`src/rtl/udp_axil_pkg.sv`:
```
// Shared definitions for the UDP register-access protocol. The initiator and
// the remote udp_axil_bridge both import this package, so both ends agree on
// the request/reply word layout.
//
// Request/reply word (64 bits): opcode[63:62], address[61:32], data[31:0].
// On the wire, byte k is word[8k+7:8k] and bytes go out for k = 0..7. Byte 0
// is the data LSB and byte 7 carries the opcode.
package udp_axil_pkg;

  typedef enum logic [1:0] {
    WRITE_DATA = 2'd0,
    READ_DATA  = 2'd1,
    WRITE_OK   = 2'd2,
    READ_OK    = 2'd3
  } opcode_t;

  typedef struct packed {
    opcode_t     opcode;
    logic [29:0] addr;
    logic [31:0] data;
  } request_t;

  // bytes[k] aliases word[8k+7:8k], which is the wire order.
  typedef union packed {
    request_t        req;
    logic [7:0][7:0] bytes;
    logic [63:0]     word;
  } request_union_t;

  localparam logic [1:0] AXI_RESP_OKAY   = 2'b00;
  localparam logic [1:0] AXI_RESP_EXOKAY = 2'b01;
  localparam logic [1:0] AXI_RESP_SLVERR = 2'b10;
  localparam logic [1:0] AXI_RESP_DECERR = 2'b11;

  localparam logic [2:0] AXI_PROT_PRIVILEGED  = 3'b001;
  localparam logic [2:0] AXI_PROT_NONSECURE   = 3'b010;
  localparam logic [2:0] AXI_PROT_INSTRUCTION = 3'b100;

  typedef enum logic [2:0] {
    ST_IDLE       = 3'd0,
    ST_TX_HEADER  = 3'd1,
    ST_TX_PAYLOAD = 3'd2,
    ST_RX_HEADER  = 3'd3,
    ST_RX_PAYLOAD = 3'd4,
    ST_RX_DISCARD = 3'd5,
    ST_DRAIN      = 3'd6,
    ST_AXI_RESP   = 3'd7
  } init_state_t;

endpackage

```
`src/rtl/udp_axil_initiator.sv`:
```
// udp_axil_initiator: AXI-Lite slave that tunnels each access as one 8-byte
// UDP request to a remote udp_axil_bridge and turns the matching reply into
// the AXI-Lite B/R response. One access is outstanding at a time.
//
// Ports:
//   clk, reset_n         clock, synchronous active-low reset
//   axil_*               32-bit AXI-Lite slave (AW, W, B, AR, R channels)
//   udp_tx_hdr_*, udp_tx_ip_*, udp_tx_*_port, udp_tx_length/checksum
//                        outgoing UDP header
//   udp_tx_payload_*     outgoing request bytes (AXI-Stream, 8-bit)
//   udp_rx_hdr_*, udp_rx_ip_source_ip, udp_rx_*_port
//                        incoming UDP header (only the filter fields)
//   udp_rx_payload_*     incoming reply bytes (AXI-Stream, 8-bit)
//   busy                 high from request capture until the response is taken
//   timeout              one-cycle pulse when the reply wait expires
//   dbg_state            current FSM state
//
// Handshakes: every channel transfers on a rising clk edge where valid and
// ready are both high. A source holds valid and its payload stable until that
// edge; ready may depend combinationally on valid.
module udp_axil_initiator
  import udp_axil_pkg::*;
#(
  parameter logic [31:0] LOCAL_IP       = 32'hC0A8_0102,
  parameter logic [31:0] REMOTE_IP      = 32'hC0A8_0101,
  parameter logic [15:0] LOCAL_PORT     = 16'd1235,
  parameter logic [15:0] REMOTE_PORT    = 16'd1234,
  parameter int unsigned TIMEOUT_CYCLES = 1_000_000
) (
  input  logic        clk,
  input  logic        reset_n,
  input  logic [31:0] axil_awaddr,
  input  logic        axil_awvalid,
  output logic        axil_awready,
  input  logic [31:0] axil_wdata,
  input  logic [3:0]  axil_wstrb,
  input  logic        axil_wvalid,
  output logic        axil_wready,
  output logic [1:0]  axil_bresp,
  output logic        axil_bvalid,
  input  logic        axil_bready,
  input  logic [31:0] axil_araddr,
  input  logic        axil_arvalid,
  output logic        axil_arready,
  output logic [31:0] axil_rdata,
  output logic [1:0]  axil_rresp,
  output logic        axil_rvalid,
  input  logic        axil_rready,
  output logic        udp_tx_hdr_valid,
  input  logic        udp_tx_hdr_ready,
  output logic [5:0]  udp_tx_ip_dscp,
  output logic [1:0]  udp_tx_ip_ecn,
  output logic [7:0]  udp_tx_ip_ttl,
  output logic [31:0] udp_tx_ip_source_ip,
  output logic [31:0] udp_tx_ip_dest_ip,
  output logic [15:0] udp_tx_source_port,
  output logic [15:0] udp_tx_dest_port,
  output logic [15:0] udp_tx_length,
  output logic [15:0] udp_tx_checksum,
  output logic [7:0]  udp_tx_payload_tdata,
  output logic        udp_tx_payload_tvalid,
  input  logic        udp_tx_payload_tready,
  output logic        udp_tx_payload_tlast,
  output logic        udp_tx_payload_tuser,
  input  logic        udp_rx_hdr_valid,
  output logic        udp_rx_hdr_ready,
  input  logic [31:0] udp_rx_ip_source_ip,
  input  logic [15:0] udp_rx_source_port,
  input  logic [15:0] udp_rx_dest_port,
  input  logic [7:0]  udp_rx_payload_tdata,
  input  logic        udp_rx_payload_tvalid,
  output logic        udp_rx_payload_tready,
  input  logic        udp_rx_payload_tlast,
  input  logic        udp_rx_payload_tuser,
  output logic        busy,
  output logic        timeout,
  output init_state_t dbg_state
);

  localparam logic [31:0] TIMER_LAST = 32'(TIMEOUT_CYCLES - 1);

  init_state_t    state, state_n;
  request_union_t req, req_n;
  request_union_t reply, reply_n;
  logic           is_read, is_read_n;
  logic           prio_read, prio_read_n;  // 1: read wins a collision
  logic [2:0]     byte_cnt, byte_cnt_n;
  logic [31:0]    timer, timer_n;
  logic           bad, bad_n;              // reply ran past byte 7 without tlast
  logic [1:0]     resp, resp_n;
  logic [31:0]    resp_data, resp_data_n;

  logic           take_read, take_write, timer_hit, rx_match;
  request_union_t rx_word;

  assign take_read  = reset_n && axil_arvalid &&
                      (!(axil_awvalid && axil_wvalid) || prio_read);
  assign take_write = reset_n && axil_awvalid && axil_wvalid && !take_read;
  assign timer_hit  = (timer == TIMER_LAST);
  assign rx_match   = (udp_rx_ip_source_ip == REMOTE_IP) &&
                      (udp_rx_source_port == REMOTE_PORT) &&
                      (udp_rx_dest_port == LOCAL_PORT);

  assign udp_tx_ip_dscp      = 6'd0;
  assign udp_tx_ip_ecn       = 2'd0;
  assign udp_tx_ip_ttl       = 8'd64;
  assign udp_tx_ip_source_ip = LOCAL_IP;
  assign udp_tx_ip_dest_ip   = REMOTE_IP;
  assign udp_tx_source_port  = LOCAL_PORT;
  assign udp_tx_dest_port    = REMOTE_PORT;
  assign udp_tx_length       = 16'd16;
  assign udp_tx_checksum     = 16'd0;
  assign udp_tx_payload_tdata = req.bytes[byte_cnt];
  assign udp_tx_payload_tuser = 1'b0;

  assign axil_bresp = resp;
  assign axil_rresp = resp;
  assign axil_rdata = resp_data;
  assign busy       = (state != ST_IDLE);
  assign dbg_state  = state;

  always_ff @(posedge clk) begin
    if (!reset_n) begin
      state     <= ST_IDLE;
      req       <= '0;
      reply     <= '0;
      is_read   <= 1'b0;
      prio_read <= 1'b1;
      byte_cnt  <= 3'd0;
      timer     <= 32'd0;
      bad       <= 1'b0;
      resp      <= AXI_RESP_OKAY;
      resp_data <= 32'd0;
    end else begin
      state     <= state_n;
      req       <= req_n;
      reply     <= reply_n;
      is_read   <= is_read_n;
      prio_read <= prio_read_n;
      byte_cnt  <= byte_cnt_n;
      timer     <= timer_n;
      bad       <= bad_n;
      resp      <= resp_n;
      resp_data <= resp_data_n;
    end
  end

  always_comb begin
    state_n     = state;
    req_n       = req;
    reply_n     = reply;
    is_read_n   = is_read;
    prio_read_n = prio_read;
    byte_cnt_n  = byte_cnt;
    timer_n     = timer;
    bad_n       = bad;
    resp_n      = resp;
    resp_data_n = resp_data;
    rx_word     = reply;
    axil_awready = 1'b0;
    axil_wready  = 1'b0;
    axil_arready = 1'b0;
    axil_bvalid  = 1'b0;
    axil_rvalid  = 1'b0;
    udp_tx_hdr_valid      = 1'b0;
    udp_tx_payload_tvalid = 1'b0;
    udp_tx_payload_tlast  = 1'b0;
    udp_rx_hdr_ready      = 1'b0;
    udp_rx_payload_tready = 1'b0;
    timeout               = 1'b0;

    case (state)
      ST_IDLE: begin
        if (take_read || take_write) begin
          prio_read_n        = ~prio_read;
          is_read_n          = take_read;
          req_n.req.opcode   = take_read ? READ_DATA : WRITE_DATA;
          req_n.req.addr     = take_read ? axil_araddr[29:0] : axil_awaddr[29:0];
          req_n.req.data     = take_read ? 32'd0 : axil_wdata;
          axil_arready       = take_read;
          axil_awready       = take_write;
          axil_wready        = take_write;
          // Requests the bridge cannot express fail locally, without traffic.
          if (take_read ? (axil_araddr[31:30] != 2'b00)
                        : (axil_awaddr[31:30] != 2'b00 || axil_wstrb != 4'hF)) begin
            resp_n      = AXI_RESP_SLVERR;
            resp_data_n = 32'd0;
            state_n     = ST_AXI_RESP;
          end else begin
            state_n = ST_TX_HEADER;
          end
        end
      end

      ST_TX_HEADER: begin
        udp_tx_hdr_valid = 1'b1;
        if (udp_tx_hdr_ready) begin
          byte_cnt_n = 3'd0;
          state_n    = ST_TX_PAYLOAD;
        end
      end

      ST_TX_PAYLOAD: begin
        udp_tx_payload_tvalid = 1'b1;
        udp_tx_payload_tlast  = (byte_cnt == 3'd7);
        if (udp_tx_payload_tready) begin
          byte_cnt_n = byte_cnt + 3'd1;
          if (byte_cnt == 3'd7) begin
            timer_n = 32'd0;
            state_n = ST_RX_HEADER;
          end
        end
      end

      ST_RX_HEADER: begin
        timer_n = timer + 32'd1;
        // Refuse the header on the expiry cycle so its payload is not orphaned.
        udp_rx_hdr_ready = !timer_hit;
        if (timer_hit) begin
          timeout     = 1'b1;
          resp_n      = AXI_RESP_SLVERR;
          resp_data_n = 32'd0;
          state_n     = ST_AXI_RESP;
        end else if (udp_rx_hdr_valid) begin
          byte_cnt_n = 3'd0;
          bad_n      = 1'b0;
          state_n    = rx_match ? ST_RX_PAYLOAD : ST_RX_DISCARD;
        end
      end

      ST_RX_DISCARD, ST_RX_PAYLOAD: begin
        timer_n = timer + 32'd1;
        udp_rx_payload_tready = 1'b1;
        if (timer_hit) begin
          // Finish the packet in flight silently before answering the master.
          timeout     = 1'b1;
          resp_n      = AXI_RESP_SLVERR;
          resp_data_n = 32'd0;
          state_n     = (udp_rx_payload_tvalid && udp_rx_payload_tlast) ? ST_AXI_RESP
                                                                        : ST_DRAIN;
        end else if (udp_rx_payload_tvalid) begin
          if (state == ST_RX_DISCARD) begin
            if (udp_rx_payload_tlast) state_n = ST_RX_HEADER;
          end else begin
            rx_word.bytes[byte_cnt] = udp_rx_payload_tdata;
            reply_n = rx_word;
            if (udp_rx_payload_tlast) begin
              if (!bad && byte_cnt == 3'd7 && !udp_rx_payload_tuser &&
                  rx_word.req.addr == req.req.addr &&
                  rx_word.req.opcode[0] == req.req.opcode[0]) begin
                resp_n      = rx_word.req.opcode[1] ? AXI_RESP_OKAY : AXI_RESP_SLVERR;
                resp_data_n = (is_read && rx_word.req.opcode[1]) ? rx_word.req.data
                                                                 : 32'd0;
                state_n     = ST_AXI_RESP;
              end else begin
                state_n = ST_RX_HEADER;
              end
            end else if (byte_cnt == 3'd7) begin
              bad_n = 1'b1;
            end else begin
              byte_cnt_n = byte_cnt + 3'd1;
            end
          end
        end
      end

      ST_DRAIN: begin
        udp_rx_payload_tready = 1'b1;
        if (udp_rx_payload_tvalid && udp_rx_payload_tlast) state_n = ST_AXI_RESP;
      end

      ST_AXI_RESP: begin
        axil_bvalid = !is_read;
        axil_rvalid = is_read;
        if (is_read ? axil_rready : axil_bready) state_n = ST_IDLE;
      end

      default: state_n = ST_IDLE;
    endcase
  end

endmodule

```
`config.mk`:
```
export PLATFORM = asap7
export DESIGN_NAME = udp_axil_initiator
export DESIGN_NICKNAME = d
export VERILOG_FILES = /design/src/rtl/udp_axil_pkg.sv /design/src/rtl/udp_axil_initiator.sv
export SDC_FILE = /design/constraint.sdc
export NUM_CORES = 1
export LEC_CHECK = 0
export BUFFER_PORTS_ARGS = -buffer_cell BUFx2_ASAP7_75t_R
export CAP_MARGIN = 5
export CORE_MARGIN = 2
export CORE_UTILIZATION = 55
export CORNER = BC
export CTS_CLUSTER_DIAMETER = 50
export DETAILED_ROUTE_END_ITERATION = 6
export GPL_TIMING_DRIVEN = 0
export PLACE_DENSITY = 0.88
export SETUP_SLACK_MARGIN = 10.0
export SYNTH_ARGS = -nofsm -noshare
export SYNTH_HDL_FRONTEND = slang
export SYNTH_SLANG_ARGS = --single-unit
```
`constraint.sdc`:
```
# times in ps, capacitances in fF
create_clock -name clk -period 775 [get_ports clk]
set_clock_uncertainty 15 [all_clocks]
set_input_delay 38.75 -clock clk [delete_from_list [all_inputs] [get_ports clk]]
set_output_delay 38.75 -clock clk [all_outputs]
set_load 2 [all_outputs]
```
Yosys cells after proc, flatten, opt, wreduce, memory -nomap -nowiden:

Index checks and enable logic that the tools add are counted.

* bits of input ports: 185
* word-level logic and storage cells: 177
* register bits after elaboration: 203
* output and inout bits: 204

* add/subtract/negate cells: 2
* equal/unequal tests: 36
* reductions and logical operators: 42
* muxes and demuxes: 82
* order comparisons: 2
* bitwise logic cells: 3

Operators by type and width (number)
* 32-bit 2-to-1 mux: 12
* 32-bit one-hot mux with 3 select lines: 1
* 3-bit 2-to-1 mux: 24
* 64-bit bitwise mux: 1
* 32-bit one-hot mux with 2 select lines: 1
* 32-bit by 1-bit adder with 32-bit output (second input constant): 1
* 16-bit by 11-bit equality test with 1-bit output (second input constant): 2
* 32-bit by 20-bit equality test with 1-bit output (second input constant): 1
* 32-bit equality test (second input constant): 1
* 2-bit != test (second input constant): 16
* 30-bit equality test: 1
* 30-bit 2-to-1 mux: 1
* 1-bit 2-to-1 mux: 25
* 8-bit binary-select mux with 3-bit select: 1
* 8-bit demux with 3-bit select: 1
* 3-bit one-hot mux with 7 select lines: 1
* 2-bit 2-to-1 mux: 9
* 8-bit 2-to-1 mux: 2
* 8-bit AND reduction: 2
* 3-bit equality test (second input constant): 5
* 1-bit logical AND: 15
* 3-bit != test (second input constant): 5
* 3-bit one-hot mux with 4 select lines: 1
* 10-bit AND reduction: 1
* other kinds (22): 37

Logic depth before layout (Yosys ltp):

Gate-level depths: netlist of the first run.

* depth after elaboration: 14
* gate-level depth with buffers: 12
* mapped depth without buffers: 8

Worst setup path before layout of the first run:

OpenSTA, ideal clock, no wires.

* path type: register to register
* start: register byte_cnt[2]
* end: register timer[25]
* data required time: 745.0 ps
* buffers on the path: 4
* setup slack: 422.4 ps
* data arrival time: 322.6 ps
* library setup time: 15.0 ps
* stages on the path, launching flop included: 13
* period minus slack after synthesis: 352.6 ps
* cell sequence: DFFHQNx1 -> BUFx6f -> OR3x1 -> BUFx6f -> OR5x1 -> AO31x2 -> OR5x1 -> OR4x1 -> BUFx3 -> OR4x1 -> BUFx6f -> XOR2x2 -> AND2x2

* word-level cells in the longest chain between the ends: 3

RTL lines
* start, declared: RTL line udp_axil_initiator.sv:87 `logic [2:0] byte_cnt, byte_cnt_n;`
* start signal, assigned: RTL line udp_axil_initiator.sv:140 `byte_cnt <= byte_cnt_n;`
* 3-bit equality test: RTL line udp_axil_initiator.sv:208 `if (byte_cnt == 3'd7) begin`
* 2-bit != test (no line)
* 3-bit AND reduction (no line)
* end signal, assigned: RTL line udp_axil_initiator.sv:141 `timer <= timer_n;`
* end, declared: RTL line udp_axil_initiator.sv:88 `logic [31:0] timer, timer_n;`

No other way between the ends.
A chain may end at the register's enable or synchronous reset.

Final worst setup path of the first run:

* start: register byte_cnt[1]
* end: output port udp_tx_payload_tdata[4]

* word-level cells in the longest chain between the ends: 2

RTL lines
* 8-bit binary-select mux with 3-bit select: RTL line udp_axil_initiator.sv:113 `assign udp_tx_payload_tdata = req.bytes[byte_cnt];`
* 8-bit 2-to-1 mux (not written as such): RTL line udp_axil_initiator.sv:113
* end, declared: RTL line udp_axil_initiator.sv:60 `output logic [7:0] udp_tx_payload_tdata,`

No other way between the ends. The select of a mux whose other input is x is not followed.

==> reports/qor.csv, run 1 <==
stage,metric,value,unit
power_and_ir_drop,P_leak,153,nW
power_and_ir_drop,pwr/cell area,5800,nW/um^2
logic_synthesis,leading area contributor after synthesis,DFFHQNx1,
layout,final net count,2333,
worst_hold_path,Worst Hold Class,primary input to register,
detailed_routing,routed via count,17321,
power_and_ir_drop,Tot Pwr,1.35,mW
place,detailed placement HPWL,4530,um
layout,diode count,0,
detailed_routing,"antenna viol nets, final",0,
sta,final hold slack,2.67,ps
logic_synthesis,Async SR Flop Fraction,0,%
layout,fill count,1525,
logic_synthesis,Ys Warns,1,
setup_path,critical path class,register to output pin,
job,Max-Cap Viols,0,
cts,Skew-Pair Late Insertion Delay,68,ps
sta,Slew HR,79.1,%
cts,clk sink count,200,
cts,number of buffers created by CTS,17,
sta,final worst-path cycle share,48.9,%
detailed_routing,wire per inst,2.60,um
layout,Final Cell Area,233,sq um
global_routing,GRT overflow,0,
global_routing,pin count of the biggest net entering global routing,23,
cts,post_cts resized,0,
layout,layout cell share with drive strength beyond 1,47.0,%
sta,worst-margin pin slew,67.0,ps
setup_path,arrival time worst endpoint,325,ps
die,die area,505,sq um
cts,"buffers from clock root to sink, at most",2,
setup_path,Required @ worst endpoint,721,ps
cts,Root Driver,BUFx4,
setup_path,Crit. End Element,output pin,
setup_path,startpoint class of the critical path,register,
detailed_routing,DRC Markers,0,
sta,final hold violation count,0,
cts,htree depth,4,
cts,clock-pin slew on the worst setup and hold paths,18,ps
sta,min Tclk post-route,379,ps
logic_synthesis,Synth Cell Area,188,sq um
detailed_routing,Avg Vias per Cell,7.55,
place,GP Congestion,0.661,
layout,most frequent cells in the layout,"634 x BUFx2, 200 x DFFHQNx1, 165 x INVx1, 153 x AND2x2, 133 x AO21x1",
global_routing,global router's overall resource usage,13.7,%
die,Initial Util,56.3,%
place,# port buffers,238,
setup_path,crit-path max FO,10,
layout,Area Overhead vs Synth,24.3,%
die,site row count,67,
logic_synthesis,Synth top area share,31.1,%
logic_synthesis,Area contributors post-synth,"DFFHQNx1 31%, BUFx2 10%, AND2x2 7.1%",
detailed_routing,WL final,5970,um
detailed_routing,WL M2,1790,um
cts,# hold bufs at CTS,139,
logic_synthesis,top_reg_cell synth,DFFHQNx1,
logic_synthesis,"flops & latches, synth",200,
cts,post-CTS setup buffers,0,
detailed_routing,M3 wire length,2740,um
die,I/O pin cnt,389,
sta,Slew Limit Fails,0,
die,chip width,22.5,um
power_and_ir_drop,Peak supply drop,2560,uV
global_routing,vias in the first global route,15731,
logic_synthesis,Mapped Avg Cell Area,0.117,sq um
global_routing,first-pass GRT wire length,8800,um
layout,"most common cell after layout, fill and taps aside",BUFx2,
sta,RSZ-0062 raised after global routing,no,
sta,Setup TNS,0,ps
logic_synthesis,"Seq/Total Area, Yosys",31.1,%
sta,final setup fails,0,
sta,f_max,2640,MHz
die,Die Y,22.5,um
status,status,"complete, no violations",
place,DP Area,215,sq um
detailed_routing,WL M4,1130,um
detailed_routing,Pre-antenna DRT Iters,4,
die,Core ar.,333,sq um
logic_synthesis,number of distinct library cells after synthesis,38,
cts,CTS tree,built,
logic_synthesis,Cells after Synth,1606,
detailed_routing,First DRT Iteration DRCs,521,
through the flow:
stage                     util (%)  worst slack (ps)  std cells
after floorplan                  -               422       1751
after global placement        64.6               409       2123
after detailed placement      64.6               408       2123
after CTS                     69.9               408       2294
after global routing          70.0               393       2295
final                         70.0               396       2295
synthesized netlist by cell type, types with 5 or more instances:
library cell	number
AND2x2	153
AND3x1	62
AND4x1	26
AND5x1	13
AO21x1	133
AO22x1	36
AO31x2	5
AOI211x1	19
AOI21x1	16
BUFx2	256
DFFHQNx1	200
INVx1	165
NAND2x1	93
NAND3x1	7
NOR2x1	47
NOR3x1	8
OA211x2	95
OA21x2	29
OA222x2	12
OAI21x1	27
OAI22x1	35
OR2x2	23
OR3x1	46
OR4x1	37
OR5x1	24
XOR2x2	10
metal layers:
layer / vias to the layer above / track usage, %
M1: 6373 / -
M2: 8669 / 27.0
M3: 1867 / 27.1
M4: 396 / 8.64
M5: 14 / 4.08
M6: 2 / 0
M7: - / 0
state kept, by name, indices dropped and copies added, names as in the netlist:
| register | cells |
|---|---|
| dbg_state | 3 |
| is_read | 1 |
| req | 62 |
| axil_rdata | 32 |
| timer | 32 |
| reply | 64 |
| byte_cnt | 3 |
| prio_read | 1 |
| bad | 1 |
| axil_bresp | 1 |
where the power goes:
group | internal, mW | total (mW) | switching, mW
clock network | 0.147 | 0.335 | 0.188
logic | 0.252 | 0.536 | 0.284
registers | 0.446 | 0.480 | 0.0337
total | 0.845 | 1.35 | 0.505
critical path: stages, from the launching register on:
cell	delay, ps
DFFHQNx1	41
BUFx2	28
INVx1	33
BUFx2	35
BUFx2	31
AO21x1	19
OA222x2	26
AND2x2	16
AOI21x1	7
BUFx2	18
layout make-up:
cell class | count | area, sq um | area share (%)
tie | 147 | 6.43 | 2.76
buffer | 263 | 19.4 | 8.35
sequential | 200 | 58.3 | 25.0
multi-input combinational | 976 | 102 | 44.0
inverter | 165 | 7.22 | 3.10
timing repair buffer | 378 | 27.6 | 11.8
tap | 134 | 3.91 | 1.68
clock buffer | 17 | 3.37 | 1.45
clock inverter | 15 | 4.33 | 1.86
worst paths after layout:
path                                   to  cells after the start  slack (ps)            from
hold / removal                    req[35]                      4           3  axil_araddr[3]
hold reg to reg            axil_rdata[18]                      1          20  axil_rdata[18]
setup / recovery  udp_tx_payload_tdata[4]                      9         396     byte_cnt[1]
setup reg to reg            axil_rdata[5]                     11         402     byte_cnt[1]
cells by family (layout without fill, tap and decap cells):
logic type,count (synthesis),after routing,share of synthesized area [%]
AO/OA/AOI/OAI,423,423,26.7
flip-flops,200,200,31.1
buffers and inverters,428,838,14.2
other,2,147,0.0466
XOR/XNOR,13,13,1.11
AND/OR/NAND/NOR,540,540,26.8
No activity file was read; power rests on OpenSTA's default activity.
==> run 2: changes to the inputs <==
- CORE_UTILIZATION: 55 -> 49
- PLACE_DENSITY: 0.88 -> 0.84
- clock period: 775 -> 330 ps (I/O delays scaled with it)
==> reports/qor.csv, run 2 (synthesis gave the netlist of run 1 again) <==
stage,metric,value,unit,change
layout,max reg flops,64,,unchanged
global_routing,global router's overall resource usage,13.0,%,-0.63 points
die,Initial Util,50.2,%,-6.1 points
layout,Area Overhead vs Synth,32.2,%,
detailed_routing,WL final,6300,um,+5.5%
detailed_routing,WL M4,1090,um,-3.6%
detailed_routing,wire per inst,2.55,um,-1.8%
die,Die Y,23.6,um,+4.9%
layout,Top Registers,"reply (64), req (62)",,
place,pre-CTS setup slack,-37.7,ps,-446 ps
setup_path,CP max stage delay,49,ps,+8 ps
cts,"buffers from clock root to sink, at most",2,,unchanged
layout,layout cell share with drive strength beyond 1,51.3,%,+4.4 points
detailed_routing,Pre-antenna DRT Iters,4,,unchanged
sta,f_max,3050,MHz,
detailed_routing,"antenna viol nets, final",0,,unchanged
setup_path,ordered list of cells on the worst path,"BUFx6f, BUFx3, AND2x4, AO21x1, AO21x1, AND5x1, AND4x1, AND5x2, OA21x2, BUFx6f, OAI22x1",,
sta,min Tclk post-route,328,ps,
place,detailed placement HPWL,4700,um,+3.8%
sta,Slew Limit Fails,0,,unchanged
layout,FF+latch area,58.4,sq um,about the same
setup_path,Worst R2R End,axil_rdata[25],,
layout,diode count,0,,unchanged
setup_path,CP endpoint,axil_rdata[25],,
detailed_routing,Avg Vias per Cell,7.30,,-3.3%
layout,Final Cell Area,248,sq um,+6.3%
detailed_routing,WL M2,1950,um,+9.0%
sta,final hold violation count,0,,unchanged
setup_path,crit path from,byte_cnt[0],,
global_routing,first-pass GRT wire length,9240,um,+5.0%
place,GP Congestion,0.682,,+3.3%
layout,"most common cell after layout, fill and taps aside",BUFx2,,
layout,final net count,2496,,+7.0%
cts,Root Driver,BUFx4,,
sta,final worst-path cycle share,99.4,%,
cts,clk sink count,200,,unchanged
cts,CTS tree,built,,
power_and_ir_drop,P_leak,170,nW,+11%
setup_path,reg2reg setup slack,2,ps,-400 ps
layout,fill count,1687,,+11%
detailed_routing,M3 wire length,2890,um,+5.7%
detailed_routing,DRC Markers,0,,unchanged
die,site row count,71,,+6.0%
setup_path,startpoint class of the critical path,register,,
worst_hold_path,Worst Hold Class,primary input to register,,
sta,worst-margin pin slew,59.5,ps,-7.43 ps
die,chip width,23.6,um,+4.9%
global_routing,GRT overflow,0,,unchanged
status,status,"complete, no violations",,
detailed_routing,First DRT Iteration DRCs,398,,-24%
power_and_ir_drop,Peak supply drop,5880,uV,+130%
sta,final hold slack,2.74,ps,+0.0706 ps
place,dpl cells,2131,,+0.38%
place,DP Area,216,sq um,+0.16%
cts,clock-pin slew on the worst setup and hold paths,16,ps,-2 ps
global_routing,vias in the first global route,16396,,+4.2%
layout,multi-input combinational cell area,103,sq um,+0.84%
setup_path,Crit. End Element,register,,
die,Core ar.,374,sq um,+12%
die,die area,555,sq um,+10%
sta,Slew HR,81.4,%,+2.3 points
detailed_routing,routed via count,18006,,+4.0%
setup_path,arrival time worst endpoint,377,ps,+52 ps
sta,RSZ-0062 raised after global routing,yes,,
job,Max-Cap Viols,0,,unchanged
power_and_ir_drop,pwr/cell area,13700,nW/um^2,+140%
cts,number of buffers created by CTS,17,,unchanged
power_and_ir_drop,Tot Pwr,3.40,mW,+150%
layout,fin util,66.3,%,-3.6 points
setup_path,Crit-path slowest cell,DFFHQNx2,,
setup_path,RR Startpoint,byte_cnt[0],,
sta,final setup fails,0,,unchanged
layout,most frequent cells in the layout,"750 x BUFx2, 197 x DFFHQNx1, 162 x INVx1, 151 x AND2x2, 133 x AO21x1",,
setup_path,R2R cell count,11,,unchanged
sta,post-layout worst setup margin,1.91,ps,-394 ps
cts,Skew-Pair Late Insertion Delay,70,ps,+2 ps
sta,Setup TNS,0,ps,unchanged
die,I/O pin cnt,389,,unchanged
place,# port buffers,238,,unchanged
global_routing,pin count of the biggest net entering global routing,21,,-8.7%
cts,htree depth,4,,unchanged
setup_path,Required @ worst endpoint,379,ps,-342 ps
setup_path,critical path class,register to register,,
layout,Top reg by flops,reply,,
setup_path,crit-path max FO,10,,unchanged
layout,Finished Layout Cells,2466,,+7.5%
## run 2: worst max-delay path: cells and delay by family (launching register included)
family          cells  cell delay [ps]
simple gates        4              111
buf+inv             3               54
compound gates      4               86
flops               1               49
## run 2: worst min path at each step
stage	startpoint	endpoint	slack, ps	depth (start not counted)
2_1_floorplan	axil_wdata[16]	req[16]	18	2
3_3_place_gp	axil_rdata[11]	axil_rdata[11]	20	1
3_5_place_dp	axil_rdata[12]	axil_rdata[12]	21	1
4_1_cts	axil_araddr[7]	req[39]	0.7	6
5_1_grt	axil_araddr[3]	req[35]	0.1	6
6_report	axil_araddr[26]	req[58]	3	6
## run 2: repair_timing
| action | in CTS | in global routing |
|---|---|---|
| resized for setup | 52 | 24 |
| setup buffers | 10 | 11 |
| endpoints found under the hold margin | 159 | 1 |
| pin swaps | 13 | 20 |
| cloned | 4 | 0 |
| endpoints found under the setup margin | 51 | 54 |
| hold buffers | 278 | 1 |
## run 2: power breakdown
part | internal (mW) | switching, mW
Combinational | 0.690 | 0.706
Sequential | 1.05 | 0.0818
Clock | 0.451 | 0.419
Total | 2.19 | 1.21
## run 2: cell type report
| cell class | count | area share [%] |
|---|---|---|
| timing repair buffer | 542 | 16.2 |
| inverter | 165 | 2.94 |
| buffer | 262 | 8.33 |
| multi-input combinational | 976 | 41.7 |
| sequential | 200 | 23.5 |
| tie | 147 | 2.59 |
| tap | 142 | 1.67 |
| clock buffer | 21 | 1.92 |
| clock inverter | 11 | 1.12 |
## run 2: per-layer routing
| metal | up-vias | share of wire, % | global-route usage [%] |
|---|---|---|---|
| M5 | 10 | 5.7 | 4.32 |
| M4 | 364 | 17 | 7.51 |
| M1 | 6697 | - | - |
| M6 | 0 | 0.14 | 0.120 |
| M7 | - | 0 | 0 |
| M3 | 1928 | 46 | 25.9 |
| M2 | 9007 | 31 | 26.1 |
==> run 3: changes to the inputs <==
- CTS_BUF_LIST: not set -> BUFx8_ASAP7_75t_R BUFx16f_ASAP7_75t_R
- RECOVER_POWER: not set -> 25
==> reports/qor.csv, run 3 (synthesis gave the netlist of run 1 again) <==
stage,metric,value,unit,change
place,GP Congestion,0.682,,unchanged
global_routing,GRT overflow,0,,unchanged
cts,Root Driver,BUFx8,,
global_routing,global router's overall resource usage,13.1,%,+0.099 points
place,# port buffers,238,,unchanged
die,Die Y,23.6,um,unchanged
detailed_routing,DRC Markers,0,,unchanged
setup_path,ordered list of cells on the worst path,"BUFx6f, BUFx6f, OR4x1, OA21x2, AO222x2, OR5x1, OR5x1, OR4x1, AND5x1, NOR3x1",,
layout,diode count,0,,unchanged
setup_path,RR Startpoint,byte_cnt[0],,
detailed_routing,Avg Vias per Cell,7.35,,+0.66%
status,status,"complete, no violations",,
setup_path,Worst R2R End,dbg_state[2],,
sta,RSZ-0062 raised after global routing,yes,,
cts,CTS tree,built,,
setup_path,reg2reg setup slack,2,ps,about the same
layout,Area Overhead vs Synth,32.6,%,
place,detailed placement HPWL,4700,um,unchanged
sta,Slew HR,81.7,%,+0.33 points
setup_path,Crit-path slowest cell,DFFHQNx2,,
die,I/O pin cnt,389,,unchanged
place,dpl cells,2131,,unchanged
detailed_routing,WL final,6350,um,+0.75%
sta,Slew Limit Fails,0,,unchanged
layout,layout cell share with drive strength beyond 1,51.0,%,-0.32 points
sta,f_max,3050,MHz,about the same
job,Max-Cap Viols,0,,unchanged
die,chip width,23.6,um,unchanged
worst_hold_path,Worst Hold Class,primary input to register,,
cts,htree depth,4,,unchanged
layout,"most common cell after layout, fill and taps aside",BUFx2,,
layout,fill count,1704,,+1.0%
layout,Top Registers,"reply (64), req (62)",,
power_and_ir_drop,Clock Power Share,29.2,%,+3.6 points
power_and_ir_drop,switch share,34.9,%,-0.60 points
power_and_ir_drop,pwr/cell area,14400,nW/um^2,+4.9%
setup_path,R2R cell count,10,,-1
die,site row count,71,,unchanged
cts,"buffers from clock root to sink, at most",2,,unchanged
sta,worst-margin pin slew,58.4,ps,-1.07 ps
sta,final hold violation count,0,,unchanged
setup_path,critical path class,register to register,,
global_routing,pin count of the biggest net entering global routing,21,,unchanged
sta,final setup fails,0,,unchanged
power_and_ir_drop,Switching Power,1.25,mW,+3.4%
worst_hold_path,Worst Hold Depth,4,,-2
power_and_ir_drop,Cell Int Power,2.33,mW,+6.2%
power_and_ir_drop,combinational share of power,39.1,%,-2.0 points
detailed_routing,First DRT Iteration DRCs,425,,+6.8%
setup_path,cell family with most CP delay,simple AND/OR/NAND/NOR gates,,
sta,min Tclk post-route,328,ps,+0.0923 ps
die,Initial Util,50.2,%,unchanged
cts,clock-pin slew on the worst setup and hold paths,18,ps,+2 ps
cts,clk sink count,200,,unchanged
layout,max reg flops,64,,unchanged
setup_path,Buffers & Inverters on Critical Path,2,,-1
detailed_routing,routed via count,18044,,+0.21%
sta,final worst-path cycle share,99.4,%,about the same
power_and_ir_drop,register share of total power,31.7,%,-1.6 points
detailed_routing,Pre-antenna DRT Iters,4,,unchanged
setup_path,startpoint class of the critical path,register,,
layout,final net count,2485,,-0.44%
power_and_ir_drop,P_leak,170,nW,+0.30%
setup_path,crit-path max FO,10,,unchanged
detailed_routing,"antenna viol nets, final",0,,unchanged
cts,Skew-Pair Late Insertion Delay,70,ps,about the same
layout,multi-input combinational cell area,104,sq um,+0.31%
power_and_ir_drop,Tot Pwr,3.58,mW,+5.2%
worst_hold_path,Hold Crit Endpoint,reply[0],,
detailed_routing,wire per inst,2.58,um,+1.2%
layout,Top reg by flops,reply,,
global_routing,first-pass GRT wire length,9280,um,+0.45%
power_and_ir_drop,Peak supply drop,5440,uV,-7.5%
cts,number of buffers created by CTS,17,,unchanged
setup_path,arrival time worst endpoint,366,ps,-11 ps
setup_path,Crit. End Element,register,,
global_routing,vias in the first global route,16417,,+0.13%
setup_path,CP max stage delay,50,ps,about the same
layout,most frequent cells in the layout,"739 x BUFx2, 197 x DFFHQNx1, 164 x INVx1, 152 x AND2x2, 133 x AO21x1",,
die,die area,555,sq um,unchanged
layout,FF+latch area,58.4,sq um,unchanged
setup_path,Required @ worst endpoint,368,ps,-11 ps
worst_hold_path,Hold Startpoint,udp_rx_payload_tvalid,,
layout,Finished Layout Cells,2455,,-0.45%
die,Core ar.,374,sq um,unchanged
[run 3: cell types whose count changed in the layout (fill, tap and decap cells not counted), moves of 2 or more]
| cell | previous run | this run |
|---|---|---|
| BUFx16f | 0 | 19 |
| INVx1 | 162 | 164 |
| BUFx10 | 16 | 0 |
| BUFx24 | 3 | 0 |
| BUFx2 | 750 | 739 |
| BUFx4f | 11 | 8 |
[run 3: worst max path at each step]
stage               slack (ps)  depth (start not counted)              to   startpoint
floorplan                  -10                         12       timer[25]  byte_cnt[2]
global placement           -37                         12  axil_rdata[12]  byte_cnt[0]
detailed placement         -38                         12  axil_rdata[17]  byte_cnt[0]
CTS                          4                         11       timer[25]  byte_cnt[0]
global route                 2                         11  axil_rdata[15]  byte_cnt[0]
finish                       2                         10    dbg_state[2]  byte_cnt[0]
[run 3: layout make-up]
cell class | instances | share of cell area (%)
clock inverters | 12 | 1.13
multi-input cells | 977 | 41.7
clock buffers | 20 | 2.52
well taps | 142 | 1.67
tie cells | 147 | 2.59
flip-flops and latches | 200 | 23.5
repair buffers | 530 | 15.8
inverters | 165 | 2.92
plain buffers | 262 | 8.23
[run 3: layer usage]
layer,global-route usage (%),wire length (um)
M6,0.392,28
M5,4.56,381
M3,26.0,2900
M2,25.9,1950
M4,7.82,1080
M7,0,0
[run 3: tightest hold or removal path: cells and delay by family]
family	cells	cell delay [ps]
simple gates	1	24
buf+inv	2	41
compound gates	1	15
[run 3: repair_timing]
item                                    CTS  global route
cloned                                    6             0
hold endpoints to repair                130             7
gates resized for setup                  52            21
hold buffers                            262             4
endpoints found under the setup margin   50            67
pin swaps                                15             6
setup buffers                            17             4
[run 3: through the flow]
| stage | TNS, ps | setup slack (ps) | utilization [%] | cell area [sq um] | hold slack (ps) |
|---|---|---|---|---|---|
| CTS | 0 | 3.92 | 66.2 | 247 | 0.0184 |
| detailed placement | -1261 | -37.7 | 57.7 | 216 | 20.5 |
| finish | 0 | 1.82 | 66.5 | 249 | 0.960 |
| floorplan | -135 | -10.2 | - | 194 | 17.6 |
| global route | 0 | 2.26 | 66.5 | 249 | 0.341 |
| global placement | -1215 | -36.6 | 57.7 | 216 | 20.2 |
[run 3: power by group through the flow]
| stage | sequential [mW] | clock (mW) | combinational (mW) |
|---|---|---|---|
| floorplan | 1.14 | 0 | 0.994 |
| CTS | 1.13 | 1.04 | 1.35 |
| detailed placement | 1.16 | 0 | 1.19 |
| global placement | 1.16 | 0 | 1.18 |
| global route | 1.14 | 1.07 | 1.44 |
| finish | 1.13 | 1.04 | 1.40 |
